<file path="config.mk">
export PLATFORM = asap7
export DESIGN_NAME = dcache_ctrl
export DESIGN_NICKNAME = d
export VERILOG_FILES = /design/src/rtl/dcache_ctrl.sv
export SDC_FILE = /design/constraint.sdc
export NUM_CORES = 2
export LEC_CHECK = 0
export ABC_AREA = 0
export BUFFER_PORTS_ARGS = -buffer_cell BUFx2_ASAP7_75t_R
export CORE_AREA = 1.2 1.2 40.1 40.3
export CORNER = WC
export CTS_CLUSTER_DIAMETER = 50
export DETAILED_ROUTE_END_ITERATION = 10
export DIE_AREA = 0 0 41.3 41.5
export HOLD_SLACK_MARGIN = 6.0
export PLACE_DENSITY = 0.62
export SYNTH_ARGS = -nofsm -noshare
export SYNTH_HDL_FRONTEND = slang
export SYNTH_SLANG_ARGS = --single-unit
export TNS_END_PERCENT = 5
</file>
<file path="constraint.sdc">
# times in ps, capacitances in fF
create_clock -name clk_i -period 2920 [get_ports clk_i]
set_clock_uncertainty 20 [all_clocks]
set_input_delay 146 -clock clk_i [delete_from_list [all_inputs] [get_ports clk_i]]
set_output_delay 146 -clock clk_i [all_outputs]
set_load 10 [all_outputs]
</file>
<file path="src/rtl/dcache_ctrl.sv">
// Sequencing controller for a 2-way set-associative write-back data cache:
// hit detection, store merge, and write-back/refill sequencing against a 256-bit memory port.
module dcache_ctrl (
  input  logic         clk_i,
  input  logic         rst_i,
  input  logic         cpu_req_i,
  input  logic         cpu_write_i,
  input  logic [31:0]  cpu_addr_i,
  input  logic [31:0]  cpu_data_i,
  output logic [31:0]  cpu_data_o,
  output logic         cpu_stall_o,
  output logic [3:0]   sram_addr_o,
  output logic [24:0]  sram_tag_o,
  output logic [255:0] sram_data_o,
  output logic         sram_enable_o,
  output logic         sram_write_o,
  input  logic [24:0]  sram_tag_i,
  input  logic [255:0] sram_data_i,
  input  logic         sram_hit_i,
  output logic         mem_enable_o,
  output logic         mem_write_o,
  output logic [31:0]  mem_addr_o,
  output logic [255:0] mem_data_o,
  input  logic [255:0] mem_data_i,
  input  logic         mem_ack_i
);

  typedef enum logic [2:0] {
    IDLE      = 3'd0,
    MISS      = 3'd1,
    WRITEBACK = 3'd2,
    REFILL    = 3'd3,
    FILLWR    = 3'd4
  } state_e;

  state_e        state_q, state_d;
  logic [24:0]   victim_tag_q, victim_tag_d;
  logic [255:0]  victim_data_q, victim_data_d;
  logic [255:0]  fill_data_q, fill_data_d;

  logic [22:0]   addr_tag;
  logic [3:0]    addr_index;
  logic [2:0]    addr_word;
  logic [255:0]  merge_line;
  logic [31:0]   read_word;

  assign addr_tag   = cpu_addr_i[31:9];
  assign addr_index = cpu_addr_i[8:5];
  assign addr_word  = cpu_addr_i[4:2];
  assign read_word  = sram_data_i[{addr_word, 5'b0} +: 32];

  // Store merge: the addressed word slot takes the CPU data, the rest keep the hit line.
  genvar gi;
  generate
    for (gi = 0; gi < 8; gi++) begin : g_merge
      assign merge_line[32*gi +: 32] = (addr_word == 3'(gi)) ? cpu_data_i
                                                             : sram_data_i[32*gi +: 32];
    end
  endgenerate

  always_ff @(posedge clk_i or posedge rst_i) begin
    if (rst_i) begin
      state_q       <= IDLE;
      victim_tag_q  <= '0;
      victim_data_q <= '0;
      fill_data_q   <= '0;
    end else begin
      state_q       <= state_d;
      victim_tag_q  <= victim_tag_d;
      victim_data_q <= victim_data_d;
      fill_data_q   <= fill_data_d;
    end
  end

  always_comb begin
    state_d       = state_q;
    victim_tag_d  = victim_tag_q;
    victim_data_d = victim_data_q;
    fill_data_d   = fill_data_q;
    cpu_data_o    = '0;
    sram_addr_o   = addr_index;
    sram_tag_o    = '0;
    sram_data_o   = '0;
    sram_enable_o = 1'b1;
    sram_write_o  = 1'b0;
    mem_enable_o  = 1'b0;
    mem_write_o   = 1'b0;
    mem_addr_o    = '0;
    mem_data_o    = '0;

    case (state_q)
      IDLE: begin
        sram_enable_o = cpu_req_i;
        if (cpu_req_i) begin
          if (sram_hit_i) begin
            if (cpu_write_i) begin
              sram_write_o = 1'b1;
              sram_data_o  = merge_line;
              sram_tag_o   = {2'b11, addr_tag};
            end else begin
              cpu_data_o = read_word;
            end
          end else begin
            state_d = MISS;
          end
        end
      end
      MISS: begin
        victim_tag_d  = sram_tag_i;
        victim_data_d = sram_data_i;
        state_d       = (sram_tag_i[24] && sram_tag_i[23]) ? WRITEBACK : REFILL;
      end
      WRITEBACK: begin
        mem_enable_o = 1'b1;
        mem_write_o  = 1'b1;
        mem_addr_o   = {victim_tag_q[22:0], addr_index, 5'b0};
        mem_data_o   = victim_data_q;
        if (mem_ack_i) begin
          state_d = REFILL;
        end
      end
      REFILL: begin
        mem_enable_o = 1'b1;
        mem_addr_o   = {addr_tag, addr_index, 5'b0};
        if (mem_ack_i) begin
          fill_data_d = mem_data_i;
          state_d     = FILLWR;
        end
      end
      FILLWR: begin
        // Installed clean; a pending store dirties it on the following hit cycle.
        sram_write_o = 1'b1;
        sram_data_o  = fill_data_q;
        sram_tag_o   = {2'b10, addr_tag};
        state_d      = IDLE;
      end
      default: begin
        sram_enable_o = 1'b0;
        state_d       = IDLE;
      end
    endcase
  end

  // Held-off while rst_i is high so an aborted access reads as not stalled.
  assign cpu_stall_o = ~rst_i & cpu_req_i & ((state_q != IDLE) | ~sram_hit_i);

endmodule
</file>
<file path="asap7_excerpts/config.mk">
# Excerpt of asap7/config.mk
# The design's config.mk overrides what is set with ?=.
export DONT_USE_CELLS          = *x1p*_ASAP7* *xp*_ASAP7*
export DONT_USE_CELLS          += SDF* ICG*
export IO_PLACER_H             ?= M4
export IO_PLACER_V             ?= M5
export MIN_ROUTING_LAYER       ?= M2
export MIN_CLK_ROUTING_LAYER   ?= M4
export MAX_ROUTING_LAYER       ?= M7
</file>
<file path="asap7_excerpts/tech.lef">
# Excerpt of asap7/lef/asap7_tech_1x_201209.lef
LAYER M2
  TYPE ROUTING ;
  DIRECTION HORIZONTAL ;
  WIDTH 0.018 ;
  PITCH 0.045 0.036 ;
END M2
LAYER M3
  TYPE ROUTING ;
  DIRECTION VERTICAL ;
  PITCH 0.036 ;
  WIDTH 0.018 ;
END M3
LAYER M4
  TYPE ROUTING ;
  DIRECTION HORIZONTAL ;
  PITCH 0.048 ;
  WIDTH 0.024 ;
END M4
LAYER M5
  TYPE ROUTING ;
  DIRECTION VERTICAL ;
  PITCH 0.048 ;
  WIDTH 0.024 ;
END M5
LAYER M6
  TYPE ROUTING ;
  DIRECTION HORIZONTAL ;
  PITCH 0.064 ;
  WIDTH 0.032 ;
END M6
LAYER M7
  TYPE ROUTING ;
  DIRECTION VERTICAL ;
  PITCH 0.064 ;
  WIDTH 0.032 ;
  TYPE ROUTING ;
  DIRECTION VERTICAL ;
END M7
# Excerpt of asap7/lef/asap7sc7p5t_28_R_1x_220121a.lef
SITE asap7sc7p5t
  CLASS CORE ;
  SIZE 0.054 BY 0.270 ;
END asap7sc7p5t
</file>
<file path="asap7_excerpts/setRC.tcl">
# Excerpt of asap7/setRC.tcl
# kohm/um and fF/um, for estimates until the routed wires are extracted.
set_layer_rc -layer M2 -resistance 4.62311E-02 -capacitance 1.84542E-01
set_layer_rc -layer M3 -resistance 3.63251E-02 -capacitance 1.53955E-01
set_layer_rc -layer M4 -resistance 2.03083E-02 -capacitance 1.89434E-01
set_layer_rc -layer M5 -resistance 1.93005E-02 -capacitance 1.71593E-01
set_layer_rc -layer M6 -resistance 1.18619E-02 -capacitance 1.76146E-01
set_layer_rc -layer M7 -resistance 1.25311E-02 -capacitance 1.47030E-01
set_wire_rc -signal -resistance 3.23151E-02 -capacitance 1.73323E-01
set_wire_rc -clock -resistance 5.13971E-02 -capacitance 1.44549E-01
</file>
<file path="asap7_excerpts/cells.lib">
/* Excerpt of the cell library that the flow read, with its values unchanged. Cells: for some kinds
   of gate, the type with the most total area after synthesis. Some cells of the worst setup path
   after layout are included. Some of that path's arcs have their delay table, with only the index
   points near the path's slews and loads. Units and nominal conditions, the same in each file, are
   given once. Other cells, attributes and tables are omitted. */
/* asap7/lib/NLDM/asap7sc7p5t_INVBUF_RVT_SS_nldm_220122.lib.gz */
library (asap7sc7p5t_INVBUF_RVT_SS_nldm_211120) {
  delay_model : table_lookup;
  capacitive_load_unit (1,ff);
  leakage_power_unit : "1pW";
  time_unit : "1ps";
  voltage_unit : "1V";
  input_threshold_pct_fall : 50;
  input_threshold_pct_rise : 50;
  nom_temperature : 100;
  nom_voltage : 0.63;
  output_threshold_pct_fall : 50;
  output_threshold_pct_rise : 50;
  slew_lower_threshold_pct_fall : 10;
  slew_lower_threshold_pct_rise : 10;
  slew_upper_threshold_pct_fall : 90;
  slew_upper_threshold_pct_rise : 90;
  operating_conditions (PVT_0P63V_100C) {
    process : 1;
    temperature : 100;
    voltage : 0.63;
  }
  lu_table_template (delay_template_7x7_x1) {
    variable_1 : input_net_transition;
    variable_2 : total_output_net_capacitance;
  }
  cell (BUFx2_ASAP7_75t_R) {
    area : 0.0729;
    leakage_power () {
      value : 1885.9;
    }
    pin (Y) {
      direction : output;
      function : "A";
      max_capacitance : 92.16;
      timing () {
        related_pin : "A";
        timing_sense : positive_unate;
        timing_type : combinational;
        cell_rise (delay_template_7x7_x1) {
          index_1 ("160, 320");
          index_2 ("23.04, 46.08");
          values ( \
            "132.318, 205.994", \
            "152.355, 226.391" \
          );
        }
      }
    }
    pin (A) {
      direction : input;
      capacitance : 0.5065;
    }
  }
  cell (BUFx6f_ASAP7_75t_R) {
    area : 0.1458;
    pin (Y) {
      direction : output;
      function : "A";
      max_capacitance : 184.32;
      timing () {
        related_pin : "A";
        timing_sense : positive_unate;
        timing_type : combinational;
        cell_rise (delay_template_7x7_x1) {
          index_1 ("80, 160, 320");
          index_2 ("46.08, 92.16, 184.32");
          values ( \
            "90.5078, 140.126, 239.295", \
            "104.113, 153.693, 252.871", \
            "122.668, 172.183, 271.924" \
          );
        }
      }
    }
    pin (A) {
      direction : input;
      capacitance : 1.11924;
    }
  }
  cell (INVx3_ASAP7_75t_R) {
    area : 0.0729;
    pin (Y) {
      direction : output;
      function : "!A";
      max_capacitance : 92.16;
      timing () {
        related_pin : "A";
        timing_sense : negative_unate;
        timing_type : combinational;
        cell_rise (delay_template_7x7_x1) {
          index_1 ("80, 160");
          index_2 ("23.04, 46.08, 92.16");
          values ( \
            "82.3563, 130.745, 229.26", \
            "110.864, 160.448, 259.1" \
          );
        }
      }
    }
    pin (A) {
      direction : input;
      capacitance : 1.64217;
    }
  }
}
/* asap7/lib/NLDM/asap7sc7p5t_OA_RVT_SS_nldm_211120.lib.gz */
library (asap7sc7p5t_OA_RVT_SS_nldm_211120) {
  cell (OA21x2_ASAP7_75t_R) {
    area : 0.10206;
    leakage_power () {
      value : 2495.68;
    }
    pin (Y) {
      direction : output;
      function : "(A1 * B) + (A2 * B)";
      max_capacitance : 92.16;
    }
    pin (A1) {
      direction : input;
      capacitance : 0.513005;
    }
    pin (A2) {
      direction : input;
      capacitance : 0.542924;
    }
    pin (B) {
      direction : input;
      capacitance : 0.531608;
    }
  }
}
/* asap7/lib/NLDM/asap7sc7p5t_SEQ_RVT_SS_nldm_220123.lib */
library (asap7sc7p5t_SEQ_RVT_SS_nldm_220123) {
  lu_table_template (delay_template_7x7) {
    variable_1 : input_net_transition;
    variable_2 : total_output_net_capacitance;
  }
  cell (DFFASRHQNx1_ASAP7_75t_R) {
    area : 0.37908;
    leakage_power () {
      value : 4004.39;
    }
    pin (QN) {
      direction : output;
      function : "IQN";
      max_capacitance : 46.08;
      timing () {
        related_pin : "CLK";
        timing_sense : non_unate;
        timing_type : rising_edge;
        cell_fall (delay_template_7x7) {
          index_1 ("20, 40");
          index_2 ("1.44, 2.88, 5.76");
          values ( \
            "95.2297, 109.433, 129.978", \
            "102.134, 116.347, 136.878" \
          );
        }
      }
    }
    pin (CLK) {
      direction : input;
      capacitance : 0.433982;
    }
    pin (D) {
      direction : input;
      capacitance : 0.527811;
    }
    pin (RESETN) {
      direction : input;
      capacitance : 0.704025;
    }
    pin (SETN) {
      direction : input;
      capacitance : 1.02641;
    }
    ff (IQN,IQNN) {
      clear : "!SETN";
      clocked_on : "CLK";
      next_state : "!D";
      preset : "!RESETN";
    }
  }
}
/* asap7/lib/NLDM/asap7sc7p5t_SIMPLE_RVT_SS_nldm_211120.lib.gz */
library (asap7sc7p5t_SIMPLE_RVT_SS_nldm_211120) {
  lu_table_template (delay_template_7x7_x1) {
    variable_1 : input_net_transition;
    variable_2 : total_output_net_capacitance;
  }
  cell (NOR2x1_ASAP7_75t_R) {
    area : 0.08748;
    pin (Y) {
      direction : output;
      function : "(!A * !B)";
      max_capacitance : 46.08;
      timing () {
        related_pin : "B";
        timing_sense : negative_unate;
        timing_type : combinational;
        cell_fall (delay_template_7x7_x1) {
          index_1 ("80, 160, 320");
          index_2 ("0.72, 1.44");
          values ( \
            "27.8939, 35.2207", \
            "38.4387, 48.4326", \
            "53.7454, 67.3051" \
          );
        }
      }
    }
    pin (A) {
      direction : input;
      capacitance : 0.940205;
    }
    pin (B) {
      direction : input;
      capacitance : 0.955654;
    }
  }
  cell (OR3x2_ASAP7_75t_R) {
    area : 0.10206;
    pin (Y) {
      direction : output;
      function : "(A) + (B) + (C)";
      max_capacitance : 92.16;
      timing () {
        related_pin : "B";
        timing_sense : positive_unate;
        timing_type : combinational;
        cell_rise (delay_template_7x7_x1) {
          index_1 ("160, 320");
          index_2 ("11.52, 23.04, 46.08");
          values ( \
            "91.1828, 128.49, 202.258", \
            "109.128, 146.069, 219.963" \
          );
        }
      }
    }
    pin (A) {
      direction : input;
      capacitance : 0.54974;
    }
    pin (B) {
      direction : input;
      capacitance : 0.50876;
    }
    pin (C) {
      direction : input;
      capacitance : 0.538296;
    }
  }
}
</file>
### Cells and area after synthesis, for the excerpt's cell types

Instances and area
* DFFASRHQNx1: count 538, area of all instances 203.945 sq um
* OA21x2: count 602, area of all instances 61.440 sq um
* BUFx2: count 508, area of all instances 37.033 sq um
* NOR2x1: count 288, area of all instances 25.194 sq um
* BUFx6f: count 7, area of all instances 1.021 sq um
* INVx3: count 1, area of all instances 0.073 sq um
* types not in the excerpt (26): count 2114, area of all instances 186.522 sq um
* all cells: count 4058, area of all instances 515.228 sq um

### Worst setup path after layout, arc by arc

Extracted parasitics: loads include the wires, and delays are computed at the effective capacitance, not at the whole load.

* path type: register to output
* launch clock arrival: 135.8 ps

Arc by arc
* DFFASRHQNx1: timing arc CLK->QN, edges rise->fall, wire delay to the input 0.0 ps, input transition 20.9 ps, load 5.67 fF, cell delay 129.4 ps, output arrival 265.3 ps
* INVx3: timing arc A->Y, edges fall->rise, wire delay to the input 0.6 ps, input transition 88.0 ps, load 49.12 fF, cell delay 131.1 ps, output arrival 396.9 ps
* OR3x2: timing arc B->Y, edges rise->rise, wire delay to the input 1.8 ps, input transition 261.9 ps, load 30.95 fF, cell delay 152.6 ps, output arrival 551.3 ps
* BUFx6f: timing arc A->Y, edges rise->rise, wire delay to the input 26.3 ps, input transition 258.7 ps, load 52.98 fF, cell delay 94.3 ps, output arrival 671.9 ps
* BUFx2: timing arc A->Y, edges rise->rise, wire delay to the input 64.3 ps, input transition 240.1 ps, load 26.96 fF, cell delay 149.6 ps, output arrival 885.8 ps
* BUFx3: timing arc A->Y, edges rise->rise, wire delay to the input 11.1 ps, input transition 215.1 ps, load 35.11 fF, cell delay 133.3 ps, output arrival 1030.2 ps
* NOR2x1: timing arc B->Y, edges rise->fall, wire delay to the input 12.9 ps, input transition 190.0 ps, load 0.66 fF, cell delay 40.4 ps, output arrival 1083.5 ps
* BUFx2: timing arc A->Y, edges fall->fall, wire delay to the input 0.1 ps, input transition 42.1 ps, load 10.35 fF, cell delay 63.8 ps, output arrival 1147.4 ps

* arrival: 1148.7 ps
* data required time: 2754.0 ps
* setup slack: 1605.3 ps

==> metrics.txt <==
# TYPE chip_impl_metric gauge
chip_impl_info{name="run_status",value="completed"} 1
chip_impl_metric{name="syn_to_final_growth",unit="%"} 17.9
chip_impl_metric{name="clock_latency",unit="ps"} 138
chip_impl_metric{name="drc",unit=""} 0
chip_impl_metric{name="p_leak",unit="nW"} 6720
chip_impl_metric{name="rows",unit=""} 144
chip_impl_metric{name="antennaDiodeCount",unit=""} 0
chip_impl_metric{name="fp.dieArea",unit="um2"} 1710
chip_impl_info{name="worst-setup-path-type",value="flop to primary output"} 1
chip_impl_metric{name="synthesized_area_divided_by_synthesized_cell_count",unit="um2"} 0.127
chip_impl_metric{name="clock_path_buffers",unit=""} 3
chip_impl_metric{name="clock_sink_count",unit=""} 538
chip_impl_metric{name="sequentialPowerShare",unit="%"} 29.7
chip_impl_info{name="hold_path_startpoint",value="sram_tag_i[15]"} 1
chip_impl_metric{name="hold_ws",unit="ps"} 21.4
chip_impl_metric{name="timing.hold.worst_path_depth",unit=""} 2
chip_impl_metric{name="io_buffers",unit=""} 1209
chip_impl_metric{name="drt_iter0_markers",unit=""} 1384
chip_impl_metric{name="grt_use_total",unit="%"} 16.8
chip_impl_metric{name="wl_m3",unit="um"} 11000
chip_impl_metric{name="clk_transition_reported_paths",unit="ps"} 23
chip_impl_info{name="layout.cells.most_common_list",value="BUFx2_ASAP7_75t_R (1234), OA21x2_ASAP7_75t_R (602), DFFASRHQNx1_ASAP7_75t_R (538), TIEHIx1_ASAP7_75t_R (538), NAND2x1_ASAP7_75t_R (340)"} 1
chip_impl_metric{name="yosys_warnings",unit=""} 1
chip_impl_metric{name="wl_m2",unit="um"} 7870
chip_impl_info{name="layout_commonest_cell",value="BUFx2_ASAP7_75t_R"} 1
chip_impl_metric{name="die_width",unit="um"} 41.3
chip_impl_metric{name="power.switching_fraction",unit="%"} 47.6
chip_impl_metric{name="syn-cell-area",unit="um2"} 515
chip_impl_metric{name="power.combinational.fraction",unit="%"} 58.6
chip_impl_metric{name="cts_made_buffers",unit=""} 35
chip_impl_metric{name="r2r_cells",unit=""} 6
chip_impl_metric{name="clkPwrFrac",unit="%"} 11.7
chip_impl_metric{name="post_cts_resize_count",unit=""} 0
chip_impl_info{name="timing.critical_path.to_type",value="primary output"} 1
chip_impl_metric{name="nets",unit=""} 5854
chip_impl_metric{name="drtPass1Iterations",unit=""} 5
chip_impl_metric{name="fillerInstances",unit=""} 7875
chip_impl_metric{name="ioPinCount",unit=""} 1217
chip_impl_metric{name="ys_async_sr_fraction",unit="%"} 100
chip_impl_metric{name="maximum_vdd_drop",unit="V"} 0.000709
chip_impl_info{name="cts-root-buf",value="BUFx8_ASAP7_75t_R"} 1
chip_impl_metric{name="globalplace.congestion",unit=""} 0.632
chip_impl_metric{name="worst_ep_arrival_time",unit="ps"} 1149
chip_impl_metric{name="final.period_utilization",unit="%"} 45.0
chip_impl_info{name="hold_path_end",value="victim_tag_q[15]$_DFFE_PP0P_"} 1
chip_impl_metric{name="route.vias.total",unit=""} 48600
chip_impl_metric{name="postSynthRegisterBits",unit=""} 538
chip_impl_metric{name="report.final.slew_viol_count",unit=""} 0
chip_impl_info{name="worstReg2RegEnd",value="victim_data_q[119]$_DFFE_PP0P_"} 1
chip_impl_metric{name="post-cts-setup-buffers",unit=""} 0
chip_impl_metric{name="critPathMaxFanout",unit=""} 48
chip_impl_metric{name="total_routed_length",unit="um"} 25200
chip_impl_info{name="grt_setup_unrepaired",value="no"} 1
chip_impl_metric{name="layout-drive-gt1-share",unit="%"} 47.2
chip_impl_metric{name="power_switching",unit="mW"} 0.586
chip_impl_metric{name="sequential_cell_area_fraction_in_the_yosys_report",unit="%"} 39.6
chip_impl_metric{name="grt_first_pass_wirelength",unit="um"} 32600
chip_impl_info{name="timing.critical_path.from",value="state_q[0]$_DFFE_PP0P_"} 1
chip_impl_metric{name="fmaxAchievable",unit="MHz"} 761
chip_impl_info{name="critical_path.startpoint_type",value="flop"} 1
chip_impl_metric{name="synth.distinct_cells",unit=""} 32
chip_impl_metric{name="grt_max_degree",unit=""} 90
chip_impl_metric{name="routed_via_density",unit=""} 8.64
chip_impl_metric{name="first_global_vias",unit=""} 39500
chip_impl_metric{name="gr-total-overflow",unit=""} 0
chip_impl_metric{name="slew_of_the_pin_with_the_lowest_slew_margin",unit="ps"} 320
chip_impl_metric{name="dieHeight",unit="um"} 41.5
chip_impl_metric{name="min_period",unit="ps"} 1315
chip_impl_metric{name="final-setup-viol-count",unit=""} 0
chip_impl_metric{name="cap_viol_max_count",unit=""} 0
chip_impl_metric{name="final_tns_setup",unit="ps"} 0
chip_impl_metric{name="crit_required",unit="ps"} 2754
chip_impl_metric{name="max_slew_margin",unit="%"} 0.114
chip_impl_info{name="worst_r2r_startpoint",value="state_q[2]$_DFFE_PP0P_"} 1
chip_impl_metric{name="drt-wirelength-per-cell",unit="um"} 4.48
chip_impl_metric{name="postSynthCellCount",unit=""} 4058
chip_impl_info{name="tritoncts",value="built"} 1
chip_impl_metric{name="h-tree-depth",unit=""} 2
chip_impl_info{name="hp-class",value="primary input to flop"} 1
chip_impl_metric{name="hold_viol",unit=""} 0
chip_impl_metric{name="internal_power",unit="mW"} 0.639
chip_impl_metric{name="design.core.area",unit="um2"} 1510
chip_impl_metric{name="worst-r2r-setup-slack",unit="ps"} 1871
chip_impl_metric{name="hpwlAfterDp",unit="um"} 18800
chip_impl_metric{name="power_per_cell_area",unit="nW/um2"} 2030
chip_impl_metric{name="routed_antenna_nets",unit=""} 0
chip_impl_metric{name="wl_m4",unit="um"} 4610
chip_impl_metric{name="initial_core_util",unit="%"} 34.1
chip_impl_info{name="ys.flop_type",value="DFFASRHQNx1_ASAP7_75t_R"} 1
critical path, stage by stage, from the launching register on:
cell                     delay (ps)
DFFASRHQNx1_ASAP7_75t_R         129
INVx3_ASAP7_75t_R               131
OR3x2_ASAP7_75t_R               153
BUFx6f_ASAP7_75t_R               94
BUFx2_ASAP7_75t_R               150
BUFx3_ASAP7_75t_R               133
NOR2x1_ASAP7_75t_R               40
BUFx2_ASAP7_75t_R                64
what timing repair did:
item,4_1_cts,5_1_grt
hold buffers,3,0
hold endpoints to repair,23,0
setup endpoints to repair,0,0
worst max-delay path by stage:
stage / to / slack, ps
2_1_floorplan: cpu_stall_o / 982
3_3_place_gp: mem_data_o[151] / 1809
4_1_cts: mem_data_o[120] / 1640
5_1_grt: mem_data_o[120] / 1576
6_report: mem_data_o[120] / 1605
3_5_place_dp: mem_data_o[120] / 1798
power by group through the flow:
stage	registers, mW	clock network [mW]	logic, mW
after floorplan	0.364	0	0.603
after global placement	0.368	0	0.711
after detailed placement	0.368	0	0.714
after CTS	0.365	0.143	0.716
after global routing	0.370	0.148	0.741
final	0.366	0.144	0.721
stage by stage:
step	area [um2]	std cells	utilization, %	setup WS [ps]	total power [mW]
2_1_floorplan	539	4599	-	982	0.967
3_3_place_gp	593	5568	39.3	1809	1.08
3_5_place_dp	593	5568	39.3	1798	1.08
4_1_cts	608	5629	40.3	1640	1.22
5_1_grt	608	5629	40.3	1576	1.26
6_report	608	5629	40.3	1605	1.23
registers in the layout, summed over array words and instances (netlist names):
register and count:
fill_data_q 256, state_q 3, victim_data_q 256, victim_tag_q 23
cell usage after synthesis (3+ instances only):
| cell type | count | share of area, % |
|---|---|---|
| OA211x2_ASAP7_75t_R | 97 | 2.2 |
| AND2x2_ASAP7_75t_R | 149 | 2.5 |
| OAI21x1_ASAP7_75t_R | 24 | 0.54 |
| AO221x1_ASAP7_75t_R | 32 | 0.91 |
| AND4x1_ASAP7_75t_R | 64 | 1.3 |
| AND3x1_ASAP7_75t_R | 73 | 1.2 |
| BUFx6f_ASAP7_75t_R | 7 | 0.20 |
| INVx2_ASAP7_75t_R | 3 | 0.034 |
| BUFx4f_ASAP7_75t_R | 8 | 0.18 |
| AO21x1_ASAP7_75t_R | 289 | 4.9 |
| BUFx2_ASAP7_75t_R | 508 | 7.2 |
| BUFx3_ASAP7_75t_R | 143 | 2.4 |
| NAND2x1_ASAP7_75t_R | 340 | 5.8 |
| OR3x1_ASAP7_75t_R | 37 | 0.63 |
| DFFASRHQNx1_ASAP7_75t_R | 538 | 40 |
| NOR2x1_ASAP7_75t_R | 288 | 4.9 |
| OR2x2_ASAP7_75t_R | 289 | 4.9 |
| OA21x2_ASAP7_75t_R | 602 | 12 |
| AO32x1_ASAP7_75t_R | 256 | 5.8 |
| INVx1_ASAP7_75t_R | 299 | 2.5 |
area by class of cell:
type                            instances  area [um2]  area share, %
Clock buffer                           55        13.9           2.29
Clock inverter                          3       0.510         0.0840
Inverter                              303        13.7           2.25
Multi-Input combinational cell       2548         246           40.5
Sequential cell                       538         204           33.6
Tap cell                              361        10.5           1.73
Tie cell                              543        23.8           3.91
Timing Repair Buffer                 1278        95.1           15.7
cell families (layout without fill, tap and decap cells):
kind of cell | after synthesis | after routing | synth area share [%]
buf+inv | 970 | 1639 | 12.6
flops | 538 | 538 | 39.6
other cells | 2 | 543 | 0.0170
compound gates | 1301 | 1301 | 26.3
simple gates | 1247 | 1247 | 21.5
layer usage:
| layer | track usage [%] | share of wire (%) | vias to the layer above |
|---|---|---|---|
| M4 | 9.81 | 18 | 1065 |
| M3 | 31.2 | 43 | 5480 |
| M7 | 0.0453 | 0.052 | - |
| M2 | 35.8 | 31 | 26800 |
| M6 | 0.0542 | 0.071 | 12 |
| M5 | 6.37 | 6.8 | 44 |
| M1 | - | - | 15300 |
Note: power is estimated with default switching activity, not from simulation.
